[src/rtl/adder_pkg.sv]
// Shared constants and helpers for the pipelined adder.
// Default geometry and the slice-width helper live here.
package adder_pkg;

  localparam int unsigned N_DEF      = 32;
  localparam int unsigned STAGES_DEF = 4;

  function automatic int unsigned slice_w(
    input int unsigned n,
    input int unsigned s
  );
    return n / s;
  endfunction

endpackage

[src/rtl/pipe_adder_slice.sv]
// One W-bit ripple slice of the pipelined adder.
// c_msb is the carry entering the slice's top bit.
module add_slice #(
  parameter int unsigned W = 8
) (
  input  logic [W-1:0] a,
  input  logic [W-1:0] b,
  input  logic         cin,
  output logic [W-1:0] sum,
  output logic         cout,
  output logic         c_msb
);

  assign {cout, sum} = {1'b0, a} + {1'b0, b}
                     + {{W{1'b0}}, cin};

  // sum bit = a ^ b ^ carry-in, so the carry is recoverable
  assign c_msb = a[W-1] ^ b[W-1] ^ sum[W-1];

endmodule

[src/rtl/pipe_adder.sv]
// Carry-pipelined adder/subtractor, STAGES slices of N/STAGES bits.
// Operands skew forward with their carry; lower sums ride along.
module pipe_adder
  import adder_pkg::*;
#(
  parameter int unsigned N      = N_DEF,
  parameter int unsigned STAGES = STAGES_DEF
) (
  input  logic         clk,
  input  logic         rst_n,
  input  logic         in_valid,
  output logic         in_ready,
  input  logic [N-1:0] A,
  input  logic [N-1:0] B,
  input  logic         Cin,
  input  logic         sub,
  output logic         out_valid,
  input  logic         out_ready,
  output logic [N-1:0] Sum,
  output logic         Cout,
  output logic         Ovf
);

  if (STAGES < 1 || STAGES > N || (N % STAGES) != 0) begin : g_bad_cfg
    $error("pipe_adder: STAGES must divide N, 1 <= STAGES <= N");
  end

  localparam int unsigned W = slice_w(N, STAGES);

  logic              advance;
  logic [N-1:0]      a_src  [STAGES];
  logic [N-1:0]      b_src  [STAGES];
  logic [N-1:0]      s_src  [STAGES];
  logic [N-1:0]      sum_d  [STAGES];
  logic [STAGES-1:0] c_src;
  logic [STAGES-1:0] v_src;

  logic [W-1:0]      sl_sum [STAGES];
  logic [STAGES-1:0] sl_cout;
  logic              sl_cm  [STAGES];

  logic [N-1:0]      a_q    [STAGES];
  logic [N-1:0]      b_q    [STAGES];
  logic [N-1:0]      sum_q  [STAGES];
  logic [STAGES-1:0] c_q;
  logic [STAGES-1:0] v_q;
  logic              cm_q;

  always_comb begin
    advance = !v_q[STAGES-1] || out_ready;
    for (int k = 0; k < STAGES; k++) begin
      if (k == 0) begin
        a_src[k] = A;
        b_src[k] = sub ? ~B : B;
        c_src[k] = Cin ^ sub;
        v_src[k] = in_valid;
        s_src[k] = '0;
      end else begin
        a_src[k] = a_q[k-1];
        b_src[k] = b_q[k-1];
        c_src[k] = c_q[k-1];
        v_src[k] = v_q[k-1];
        s_src[k] = sum_q[k-1];
      end
      sum_d[k] = s_src[k];
      sum_d[k][k*W +: W] = sl_sum[k];
    end
  end

  for (genvar k = 0; k < STAGES; k++) begin : g_stage
    add_slice #(
      .W (W)
    ) u_slice (
      .a     (a_src[k][k*W +: W]),
      .b     (b_src[k][k*W +: W]),
      .cin   (c_src[k]),
      .sum   (sl_sum[k]),
      .cout  (sl_cout[k]),
      .c_msb (sl_cm[k])
    );
  end

  // Data only loads behind a valid bit, so bubbles never disturb Sum.
  always_ff @(posedge clk or negedge rst_n) begin
    if (!rst_n) begin
      v_q  <= '0;
      c_q  <= '0;
      cm_q <= 1'b0;
      for (int k = 0; k < STAGES; k++) begin
        a_q[k]   <= '0;
        b_q[k]   <= '0;
        sum_q[k] <= '0;
      end
    end else if (advance) begin
      for (int k = 0; k < STAGES; k++) begin
        v_q[k] <= v_src[k];
        if (v_src[k]) begin
          a_q[k]   <= a_src[k];
          b_q[k]   <= b_src[k];
          sum_q[k] <= sum_d[k];
          c_q[k]   <= sl_cout[k];
        end
      end
      if (v_src[STAGES-1]) begin
        cm_q <= sl_cm[STAGES-1];
      end
    end
  end

  assign in_ready  = advance;
  assign out_valid = v_q[STAGES-1];
  assign Sum       = sum_q[STAGES-1];
  assign Cout      = c_q[STAGES-1];
  assign Ovf       = c_q[STAGES-1] ^ cm_q;

endmodule

[config.mk]
export PLATFORM = ihp-sg13g2
export DESIGN_NAME = pipe_adder
export DESIGN_NICKNAME = d
export VERILOG_FILES = /design/src/rtl/adder_pkg.sv /design/src/rtl/pipe_adder_slice.sv /design/src/rtl/pipe_adder.sv
export SDC_FILE = /design/constraint.sdc
export NUM_CORES = 1
export LEC_CHECK = 0
export BUFFER_PORTS_ARGS = -buffer_cell sg13g2_buf_2
export CORE_ASPECT_RATIO = 2
export CORE_MARGIN = 20
export CORE_UTILIZATION = 50
export CTS_BUF_LIST = sg13g2_buf_2
export CTS_CLUSTER_SIZE = 8
export DETAILED_ROUTE_END_ITERATION = 8
export PLACE_DENSITY = 0.84
export SYNTH_ARGS = -nofsm -noshare
export SYNTH_HDL_FRONTEND = slang
export SYNTH_SLANG_ARGS = --single-unit
[constraint.sdc]
create_clock -name clk -period 1.7 [get_ports clk]
set_input_delay 0.34 -clock clk [delete_from_list [all_inputs] [get_ports clk]]
set_output_delay 0.34 -clock clk [all_outputs]
set_load 0.03 [all_outputs]
==> metrics.log, run 1 <==
INFO  metric run_status = complete, but fails checks
INFO  metric failing_checks = fanout limit
INFO  metric holdPathStages = 2
INFO  metric grt_remaining_overflow = 0
INFO  metric synth.distinct_cells = 32
INFO  metric placement.io_buffers = about 110
INFO  metric detailedRoute.firstIterationViolations = 313
INFO  metric critical_path.max_fanout = 5
INFO  metric setup.reg_to_reg.worst_slack = between 0.2 and 0.3 ns
INFO  metric finalHoldViolations = 0
INFO  metric report.final.slew_viol_count = 0
INFO  metric tns = 0 ns
INFO  metric drive_gt1_share = 19.5%
INFO  metric leakage_power = around 960 nW
INFO  metric detail_route.wirelength.metal2 = between 10000 and 15000 um
INFO  metric holdPathEnd = a_q[109]$_DFFE_PN0P_
INFO  metric final_min_period_over_clock_period = 85.0%
INFO  metric drv_fanout = 1
INFO  metric grt_start_max_net_pins = 17
INFO  metric grt_antenna_before_repair = 0
INFO  metric synth.avg_cell_area = 20.5 sq um
INFO  metric clock-sinks = approximately 190
INFO  metric worstSetupPathType = flip-flop to flip-flop
INFO  metric grt_first_pass_wirelength = 40000 um
INFO  metric cts_buffers = 49
INFO  metric drt_pass1_iterations = 4
INFO  metric tritoncts_clock_tree = built
INFO  metric worstPathCellList = xor2_1 -> nand3_1 -> nor3_1 -> nor4_1 -> nor3_1 -> o21ai_1 -> o21ai_1
INFO  metric layout.filler_cells = 1681
INFO  metric detail_route.vias_per_cell = roughly 6.0
INFO  metric die_width = 167 um
INFO  metric finalSetupViolations = 0
INFO  metric hold_path_startpoint = A[13]
INFO  metric end_kind = flip-flop
INFO  metric ys_warn_count = 1
INFO  metric worst_path_clk_slew = 0.07 ns
INFO  metric count_of_inserted_antenna_diode_cells = 0
INFO  metric critical-path-max-stage-delay = 0.26 ns
INFO  metric hold_path_class = primary input to flip-flop
INFO  metric skew = 0.0129 ns
INFO  metric routabilityCongestion = 0.527
INFO  metric drv_cap = 0
INFO  metric power.density_cell_area = 865 mW/mm^2
INFO  metric die_height = 294 um
INFO  metric clock_path_buffers = 3
INFO  metric worst_ep_required_time = 2.02 ns
INFO  metric period_needed = 1.44 ns
INFO  metric irDropWorstVdd = 27.3 mV
INFO  metric metal4WireLength = 611 um
INFO  metric cts_post_setup_buffers_inserted = 0
INFO  metric tapcell.inserted = 0
INFO  metric dieArea = 0.0490 sq mm
INFO  metric synth-main-ff-cell = dfrbpq_1
INFO  metric h-tree-depth = 5
INFO  metric core_area = between 0.03 and 0.04 sq mm
INFO  metric critical_path_source_type = flip-flop
INFO  metric detailed_route_via_count = between 5000 and 6000
INFO  metric slew_headroom = 89.6%
INFO  metric clockRootBuffer = buf_2
INFO  metric num-nets-final = 1047
INFO  metric floorplan.initialDensity = 50.9%
INFO  metric number_of_global_route_vias_before_repair = a little over 6000
INFO  metric drc = 0
INFO  metric r2r-end = c_q[2]$_DFFE_PN0P_
INFO  metric route.detailed.wl_per_inst = between 20 and 30 um
INFO  metric rsz0062_at_grt = false
INFO  metric grtUsageTotal = 7.06%
INFO  metric postSynthCellCount = 785
INFO  metric cp_top_family = simple AND/OR/NAND/NOR gates
INFO  metric boundaryPins = approximately 110
INFO  metric share_of_synthesized_area_occupied_by_flip_flops_and_latches = between 50 and 60%
INFO  metric dp_hpwl = roughly 20000 um
INFO  metric synthesis.nets = 855
INFO  metric holdWs = 0.0797 ns
INFO  metric r2r-start = a_q[83]$_DFFE_PN0P_
INFO  metric reg2reg_depth = 7
INFO  metric cp_num_buf_inv = 0
INFO  metric worst-slew-pin-transition = 0.262 ns
INFO  metric wl = 25400 um
INFO  metric worst_path_max_delay_cell = dfrbpq_1
INFO  metric totalPowerFinal = 15.4 mW
INFO  metric area_growth_syn_to_layout = 10.9%
INFO  metric cp_num_cells = 7
INFO  metric route.antenna.remaining_nets = 0
INFO  metric post_synthesis_sequential_element_count = between 150 and 200
INFO  metric metal3_wirelength = ~11000 um
INFO  metric floorplan.rows = 66
INFO  metric worst-endpoint-arrival = 1.76 ns
INFO  metric synth.cell_area = 0.0161 sq mm
INFO  metric fmax = approximately 690 MHz
INFO  metric clock_latency = 0.44 ns
worst max path at each step:
stage | start | endpoint | slack [ns]
4_1_cts | v_q[3]$_DFFE_PN0P_ | in_ready | 0.25
3_3_place_gp | sub | s_src[68]$_DFFE_PN0P_ | 0.15
5_1_grt | v_q[3]$_DFFE_PN0P_ | in_ready | 0.14
3_5_place_dp | sub | c_q[0]$_DFFE_PN0P_ | 0.06
2_1_floorplan | B[0] | s_src[68]$_DFFE_PN0P_ | 0.24
6_report | a_q[83]$_DFFE_PN0P_ | c_q[2]$_DFFE_PN0P_ | 0.26
layer usage:
layer   part of all wire (%)  vias up  GRT usage, %
Metal1                     -     3210             -
Metal2                    55     2595          18.5
Metal3                    43       97          10.7
Metal4                   2.4        2             0
Metal5                 0.020        -             0
timing repair:
| item | 4_1_cts | 5_1_grt |
|---|---|---|
| endpoints found under the hold margin | 0 | 1 |
| hold buffers | 0 | 1 |
| resized for setup | 0 | 0 |
cell usage after synthesis (6+ instances only):
cell type  number  share of area (%)
a21o_1         12               0.95
a21oi_1        19                1.1
a221oi_1       14                1.3
a22oi_1         6               0.40
and2_1         10               0.56
buf_1          37                1.7
buf_2           7               0.39
buf_8           7                1.0
dfrbpq_1      185                 56
inv_1          18               0.61
mux2_1        122                 14
nand2_1        86                3.9
nand2b_1       12               0.68
nand3_1        11               0.62
nor2_1         26                1.2
nor2b_1         8               0.45
nor3_1          7               0.39
nor4_1          6               0.41
o21ai_1        77                4.3
or2_1           7               0.39
xnor2_1        69                6.2
xor2_1         22                2.0
area by class of cell:
class | instances | area, sq um | share of cell area, %
multi-input cells | 527 | 6400 | 35.8
inverters | 20 | 112 | 0.630
clock inverters | 7 | 38.1 | 0.213
flip-flops and latches | 185 | 9060 | 50.7
clock buffers | 49 | 445 | 2.49
repair buffers | 194 | 1800 | 10.1
metrics by stage:
step,instance area [sq um],setup slack [ns],util [%],instances
finish,17900,0.256,56.5,982
global route,17900,0.136,56.5,982
CTS,17800,0.251,56.4,981
global placement,17400,0.146,54.9,925
detailed placement,17400,0.0558,54.9,925
floorplan,16100,0.238,-,785
logic make-up (layout without fill, tap and decap cells):
family / count (synthesis) / after routing / share of synthesized area [%]
xor+xnor: 91 / 91 / 8.20
mux: 122 / 122 / 13.7
buf+inv: 73 / 270 / 3.97
compound gates: 129 / 129 / 8.11
simple gates: 185 / 185 / 9.68
flops: 185 / 185 / 56.3
where the power goes:
| part | internal (mW) | total (mW) | switching (mW) |
|---|---|---|---|
| clock | 0.583 | 1.54 | 0.961 |
| combinational | 2.43 | 4.60 | 2.17 |
| sequential | 8.44 | 9.30 | 0.853 |
| total | 11.5 | 15.4 | 3.99 |
sequential cells by signal (all words and copies together) (netlist names):
signal / count
Sum: 32
cm_q: 1
b_q: 48
a_q: 48
v_q: 4
s_src: 48
c_q: 4
cell usage in the layout, fill, tap and decap left out, types with 8 or more instances in the layout:
master / netlist / final
nand2b_1: 12 / 12
dfrbpq_1: 185 / 185
buf_1: 37 / 59
o21ai_1: 77 / 77
nor2b_1: 8 / 8
nand2_1: 86 / 86
inv_1: 18 / 25
nor2_1: 26 / 26
a21oi_1: 19 / 19
a221oi_1: 14 / 14
a21o_1: 12 / 12
and2_1: 10 / 10
xnor2_1: 69 / 69
nand3_1: 11 / 11
mux2_1: 122 / 122
xor2_1: 22 / 22
buf_2: 7 / 174
Power figures use the tool's default switching activity.
==> run 2: changes to the inputs <==
--- a/config.mk
+++ b/config.mk
@@ -12,7 +12,7 @@
 export CTS_BUF_LIST = sg13g2_buf_2
 export CTS_CLUSTER_SIZE = 8
 export DETAILED_ROUTE_END_ITERATION = 8
-export PLACE_DENSITY = 0.84
+export PLACE_DENSITY = 0.87
 export SYNTH_ARGS = -nofsm -noshare
 export SYNTH_HDL_FRONTEND = slang
 export SYNTH_SLANG_ARGS = --single-unit
==> constraint.sdc (replaced) <==
create_clock -name clk -period 1.32 [get_ports clk]
set_input_delay 0.264 -clock clk [delete_from_list [all_inputs] [get_ports clk]]
set_output_delay 0.264 -clock clk [all_outputs]
set_load 0.03 [all_outputs]
==> run 2 against run 1 <==
Worst setup slack got worse by 0.29 ns; first-iteration DRC count down 18%; combinational power grew 46%; via count grew 7.1%; largest power group unchanged; non-clock buffer count grew 107; fmax increased by 7.0%; sequential share of layout area fell by 3.9 points; the flow finishes with violations (fanout limit, setup timing).
==> metrics.log, run 2 (same netlist as run 1, synthesis figures left out) <==
INFO  metric drv_fanout = 1 (unchanged)
INFO  metric core_area = 0.0316 sq mm (unchanged)
INFO  metric area_growth_syn_to_layout = 20.3%
INFO  metric power.density_cell_area = 1070 mW/mm^2 (+23%)
INFO  metric share_seq_of_total_power = 57.7% (-2.5 points)
INFO  metric drt_pass1_iterations = 4 (unchanged)
INFO  metric tritoncts_clock_tree = built
INFO  metric power.share.combinational = 32.6% (+2.8 points)
INFO  metric metal4WireLength = 767 um (+26%)
INFO  metric hold_path_class = primary input to flip-flop
INFO  metric irDropWorstVdd = 14.7 mV (-46%)
INFO  metric critical_path.max_fanout = 4 (-1)
INFO  metric grt_start_max_net_pins = 17 (unchanged)
INFO  metric grtUsageTotal = 7.28% (+0.22 points)
INFO  metric sequential_cell_area = 0.00907 sq mm (+0.12%)
INFO  metric drv_cap = 0 (unchanged)
INFO  metric rsz0062_at_grt = true
INFO  metric totalPowerFinal = 20.6 mW (+34%)
INFO  metric routabilityCongestion = 0.525 (-0.44%)
INFO  metric clock-sinks = 185 (unchanged)
INFO  metric total_switching_power = 5.34 mW (+34%)
INFO  metric grt_first_pass_wirelength = 41200 um (+3.0%)
INFO  metric layout.filler_cells = 1479 (-12%)
INFO  metric finalHoldViolations = 0 (unchanged)
INFO  metric floorplan.initialDensity = 50.9% (unchanged)
INFO  metric skew = 0.0156 ns (+0.00268 ns)
INFO  metric worst_path_clk_slew = 0.07 ns (about the same)
INFO  metric worst_ep_required_time = 1.63 ns (-0.39 ns)
INFO  metric route.detailed.wl_per_inst = 24.6 um (-4.7%)
INFO  metric period_needed = 1.35 ns (-0.0943 ns)
INFO  metric intPower = 15.3 mW (+33%)
INFO  metric worst-slew-pin-transition = 0.273 ns (+0.0116 ns)
INFO  metric wl = 26800 um (+5.6%)
INFO  metric route.antenna.remaining_nets = 0 (unchanged)
INFO  metric floorplan.rows = 66 (unchanged)
INFO  metric report.final.slew_viol_count = 0 (unchanged)
INFO  metric detail_route.vias_per_cell = 5.81 (-3.4%)
INFO  metric power_frac_clock = 9.7% (-0.3 points)
INFO  metric count_of_inserted_antenna_diode_cells = 0 (unchanged)
INFO  metric power_switching_share = 25.9% (+0.088 points)
INFO  metric failing_checks = fanout limit, setup timing
INFO  metric metal3_wirelength = 11000 um (+1.2%)
INFO  metric clockRootBuffer = buf_2
INFO  metric end_kind = flip-flop
INFO  metric leakage_power = 919 nW (-4.4%)
INFO  metric die_width = 167 um (unchanged)
INFO  metric drc = 0 (unchanged)
INFO  metric critical_path_source_type = flip-flop
INFO  metric dp_hpwl = 20300 um (+1.9%)
INFO  metric placement.io_buffers = 105 (unchanged)
INFO  metric grt_remaining_overflow = 0 (unchanged)
INFO  metric reg2reg_depth = 9 (+2)
INFO  metric multi_input_comb_area = 0.00646 sq mm (+0.91%)
INFO  metric boundaryPins = 106 (unchanged)
INFO  metric worstSetupPathType = flip-flop to flip-flop
INFO  metric clock_path_buffers = 3 (unchanged)
INFO  metric clock_latency = 0.44 ns (about the same)
INFO  metric h-tree-depth = 5 (unchanged)
INFO  metric tapcell.inserted = 0 (unchanged)
INFO  metric detailedRoute.firstIterationViolations = 257 (-18%)
INFO  metric holdPathStages = 3 (+1)
INFO  metric detail_route.wirelength.metal2 = 15100 um (+8.3%)
INFO  metric holdWs = 0.0437 ns (-0.0360 ns)
INFO  metric run_status = complete, but fails checks
INFO  metric final_min_period_over_clock_period = 102% (+17 points)
INFO  metric number_of_global_route_vias_before_repair = 6256 (+1.2%)
INFO  metric grt_antenna_before_repair = 0 (unchanged)
INFO  metric detailed_route_via_count = 6324 (+7.1%)
INFO  metric worst-endpoint-arrival = 1.66 ns (-0.10 ns)
INFO  metric dieArea = 0.0490 sq mm (unchanged)
INFO  metric die_height = 294 um (unchanged)
INFO  metric num-nets-final = 1154 (+10%)
INFO  metric drive_gt1_share = 20.7% (+1.2 points)
INFO  metric cts_buffers = 49 (unchanged)
INFO  metric fmax = 741 MHz (+7.0%)
INFO  metric slew_headroom = 89.1% (-0.46 points)
INFO  metric timing.final.ws_setup = -0.0299 ns (-0.286 ns)
INFO  metric layout.cells.most_common = dfrbpq_1
INFO  metric commonest_cells_after_routing_fill_and_taps_aside = dfrbpq_1 (179), buf_2 (174), mux2_1 (122), buf_1 (103), nand2_1 (86)
INFO  metric finalSetupViolations = 3 (+3)
[run 2: cell count changes in the layout (fill, tap and decap cells not counted), sizes merged]
cell / before / now
buf: 242 / 304
dlygate4sd3: 1 / 46
[run 2: final timing paths]
kind | start | to | slack [ns]
max in group asynchronous | rst_n | a_q[87]$_DFFE_PN0P_ | 0.80
hold reg to reg | Sum[27]$_DFFE_PN0P_ | Sum[27]$_DFFE_PN0P_ | 0.29
setup reg to reg | b_q[104]$_DFFE_PN0P_ | s_src[44]$_DFFE_PN0P_ | -0.03
setup / recovery | b_q[104]$_DFFE_PN0P_ | s_src[44]$_DFFE_PN0P_ | -0.03
hold / removal | B[30] | b_q[126]$_DFFE_PN0P_ | 0.04
min in group asynchronous | rst_n | a_q[86]$_DFFE_PN0P_ | 0.12
[run 2: layout make-up]
type / count / area share, %
timing repair buffer: 301 / 16.7
multi-input combinational: 527 / 33.3
clock buffer: 49 / 2.30
clock inverter: 7 / 0.197
inverter: 20 / 0.581
sequential: 185 / 46.8
[run 2: power by group through the flow]
stage               Clock, mW  Combinational, mW  Sequential [mW]
CTS                      2.02               6.65             11.9
finish                   2.00               6.73             11.9
global route             2.25               7.36             12.1
detailed placement          0               6.45             12.0
global placement            0               6.26             12.0
floorplan                   0               4.32             12.1
[run 2: metrics by stage]
stage                     setup slack, ns  instances  TNS [ns]  utilization [%]  area, sq um
after CTS                         -0.0232       1057   -0.0373             59.6        18800
final                             -0.0299       1089   -0.0470             61.3        19400
after global routing               -0.106       1089    -0.587             61.3        19400
after detailed placement           -0.206        980     -3.43             56.9        18000
after global placement             -0.100        978    -0.617             56.8        18000
after floorplan                   -0.0445        785   -0.0497                -        16100
[run 2: what timing repair did]
action,in CTS,in global routing
resized for setup,11,12
setup buffers,2,5
hold buffers,19,27
setup endpoints to repair,21,18
pin swaps,7,12
hold endpoints to repair,19,27
[run 2: metal layers]
layer | vias up | share of wire [%] | GRT usage, %
Metal5 | - | 0 | 0
Metal4 | 0 | 2.9 | 0
Metal1 | 3430 | - | -
Metal3 | 106 | 41 | 10.4
Metal2 | 2788 | 56 | 19.9
[run 2: critical path: stages (launching register included)]
cell	delay (ns)
dfrbpq_1	0.21
a21o_1	0.12
nand3_1	0.09
a221oi_1	0.25
buf_2	0.15
buf_8	0.08
a21o_1	0.10
o21ai_1	0.06
xnor2_1	0.10
o21ai_1	0.09
==> run 3: changes to the inputs <==
--- a/config.mk
+++ b/config.mk
@@ -12,6 +12,7 @@
 export CTS_BUF_LIST = sg13g2_buf_2
 export CTS_CLUSTER_SIZE = 8
 export DETAILED_ROUTE_END_ITERATION = 8
+export MAX_ROUTING_LAYER = Metal4
 export PLACE_DENSITY = 0.87
 export SYNTH_ARGS = -nofsm -noshare
 export SYNTH_HDL_FRONTEND = slang
==> run 3 against run 2 <==
The run still ends with fanout limit, setup timing unresolved; critical path depth is the same; largest cell class unchanged; design area barely moved; sequential share of layout area barely moved; utilization barely moved; sequential power is essentially flat; power is essentially flat; wire length is the same; hold slack lost 0.0070 ns; count of clock-buffer cells in the layout unchanged.
==> metrics.log, run 3 (same netlist as run 1, synthesis figures left out) <==
INFO  metric run_status = complete, but fails checks
INFO  metric failing_checks = fanout limit, setup timing
INFO  metric clock-sinks = 185 (unchanged)
INFO  metric metal2_usage = 19.7% (-0.18 points)
INFO  metric die_width = 167 um (unchanged)
INFO  metric holdWs = 0.0367 ns (-0.00698 ns)
INFO  metric finalHoldViolations = 0 (unchanged)
INFO  metric core_area = 0.0316 sq mm (unchanged)
INFO  metric grt_antenna_before_repair = 0 (unchanged)
INFO  metric worst-slew-pin-transition = 0.274 ns (+0.000935 ns)
INFO  metric tritoncts_clock_tree = built
INFO  metric slew_headroom = 89.1% (about the same)
INFO  metric totalPowerFinal = 20.6 mW (about the same)
INFO  metric number_of_global_route_vias_before_repair = 6308 (+0.83%)
INFO  metric period_needed = 1.34 ns (-0.00812 ns)
INFO  metric route.detailed.wl_per_inst = 24.6 um (unchanged)
INFO  metric place_worst_setup_slack = -0.206 ns (unchanged)
INFO  metric worst_path_clk_slew = 0.07 ns (about the same)
INFO  metric hold_path_class = primary input to flip-flop
INFO  metric cts_buffers = 49 (unchanged)
INFO  metric finalSetupViolations = 1 (-2)
INFO  metric detailedRoute.firstIterationViolations = 261 (+1.6%)
INFO  metric drt_pass1_iterations = 4 (unchanged)
INFO  metric finalInstanceArea = 0.0194 sq mm (about the same)
INFO  metric grtUsageTotal = 10.1% (+2.8 points)
INFO  metric drv_cap = 0 (unchanged)
INFO  metric worstSetupPathType = flip-flop to flip-flop
INFO  metric floorplan.initialDensity = 50.9% (unchanged)
INFO  metric timing.final.ws_setup = -0.0218 ns (+0.00812 ns)
INFO  metric die_height = 294 um (unchanged)
INFO  metric dp_hpwl = 20300 um (unchanged)
INFO  metric placement.io_buffers = 105 (unchanged)
INFO  metric grt_util_metal3 = 10.4% (+0.014 points)
INFO  metric grt_remaining_overflow = 0 (unchanged)
INFO  metric h-tree-depth = 5 (unchanged)
INFO  metric area_growth_syn_to_layout = 20.3% (about the same)
INFO  metric worst-endpoint-arrival = 1.66 ns (about the same)
INFO  metric end_kind = flip-flop
INFO  metric drv_fanout = 1 (unchanged)
INFO  metric critical_path.max_fanout = 4 (unchanged)
INFO  metric drc = 0 (unchanged)
INFO  metric grt_first_pass_wirelength = 41300 um (+0.25%)
INFO  metric tns = -0.0218 ns (+0.0252 ns)
INFO  metric boundaryPins = 106 (unchanged)
INFO  metric leakage_power = 919 nW (about the same)
INFO  metric commonest_cells_after_routing_fill_and_taps_aside = dfrbpq_1 (179), buf_2 (174), mux2_1 (122), buf_1 (103), nand2_1 (86)
INFO  metric clockRootBuffer = buf_2
INFO  metric dp.cells = 980 (unchanged)
INFO  metric num-nets-final = 1154 (unchanged)
INFO  metric final_min_period_over_clock_period = 102% (-0.62 points)
INFO  metric power.density_cell_area = 1070 mW/mm^2 (about the same)
INFO  metric report.final.slew_viol_count = 0 (unchanged)
INFO  metric tapcell.inserted = 0 (unchanged)
INFO  metric layout.cells.most_common = dfrbpq_1
INFO  metric count_of_inserted_antenna_diode_cells = 0 (unchanged)
INFO  metric clock_path_buffers = 3 (unchanged)
INFO  metric skew = 0.0239 ns (+0.00831 ns)
INFO  metric grtUsagemetal4 = 0.148% (+0.15 points)
INFO  metric routabilityCongestion = 0.651 (+24%)
INFO  metric layout.filler_cells = 1479 (unchanged)
INFO  metric dieArea = 0.0490 sq mm (unchanged)
INFO  metric detailed_route_via_count = 6350 (+0.41%)
INFO  metric worst_ep_required_time = 1.63 ns (about the same)
INFO  metric rsz0062_at_grt = true
INFO  metric grt_start_max_net_pins = 17 (unchanged)
INFO  metric layout.core_utilization = 61.2% (about the same)
INFO  metric detail_route.vias_per_cell = 5.83 (+0.41%)
INFO  metric floorplan.rows = 66 (unchanged)
INFO  metric dpl_cell_area = 0.0180 sq mm (unchanged)
INFO  metric clock_latency = 0.45 ns (about the same)
INFO  metric busiest_layer = Metal2
INFO  metric critical_path_source_type = flip-flop
INFO  metric irDropWorstVdd = 14.7 mV (+0.13%)
INFO  metric fmax = 745 MHz (+0.61%)
INFO  metric final_cells = 1089 (unchanged)
INFO  metric drive_gt1_share = 20.6% (-0.092 points)
INFO  metric route.antenna.remaining_nets = 0 (unchanged)
INFO  metric wl = 26800 um (unchanged)
==> run 3: worst paths after layout <==
check                           slack, ns              endpoint           startpoint  depth (start not counted)
min in group asynchronous            0.11   a_q[86]$_DFFE_PN0P_                rst_n                          2
worst max-delay path                -0.02   Sum[28]$_DFFE_PN0P_   c_q[2]$_DFFE_PN0P_                          9
max in group asynchronous            0.81   a_q[87]$_DFFE_PN0P_                rst_n                          4
worst min register to register       0.29   Sum[27]$_DFFE_PN0P_  Sum[27]$_DFFE_PN0P_                          2
worst min-delay path                 0.04  b_q[126]$_DFFE_PN0P_                B[30]                          3
worst max register to register      -0.02   Sum[28]$_DFFE_PN0P_   c_q[2]$_DFFE_PN0P_                          9
==> run 3: final cells by class <==
class	instances	area, sq um	share of cell area, %
Sequential cell	185	9070	46.9
Multi-Input combinational cell	527	6450	33.3
Timing Repair Buffer	301	3240	16.7
Clock buffer	49	445	2.30
Inverter	20	112	0.581
Clock inverter	7	38.1	0.197
==> run 3: power by group <==
group / total (mW) / internal (mW) / switching [mW]
clock network: 2.01 / 0.751 / 1.26
logic: 6.72 / 3.65 / 3.07
registers: 11.9 / 10.9 / 1.01
==> run 3: metal layers <==
metal / wire [um] / vias to the layer above / part of all wire (%)
Metal2: 15200 / 2807 / 56
Metal1: - / 3431 / -
Metal5: 0 / - / 0
Metal3: 11000 / 112 / 41
Metal4: 667 / 0 / 2.5
==> run 3: timing repair <==
action | in CTS | in global routing
setup buffers | 2 | 5
hold buffers | 19 | 27
endpoints found under the hold margin | 19 | 27
setup endpoints to repair | 21 | 18
pin swaps | 7 | 12
resized for setup | 11 | 11
==> run 3: critical path: stages (launching register included) <==
cell and delay (ns):
dfrbpq_2 0.22, a21o_1 0.12, nand3_1 0.10, a221oi_1 0.21
buf_2 0.14, buf_8 0.08, a21o_1 0.10, o21ai_1 0.06
xnor2_1 0.10, o21ai_1 0.08
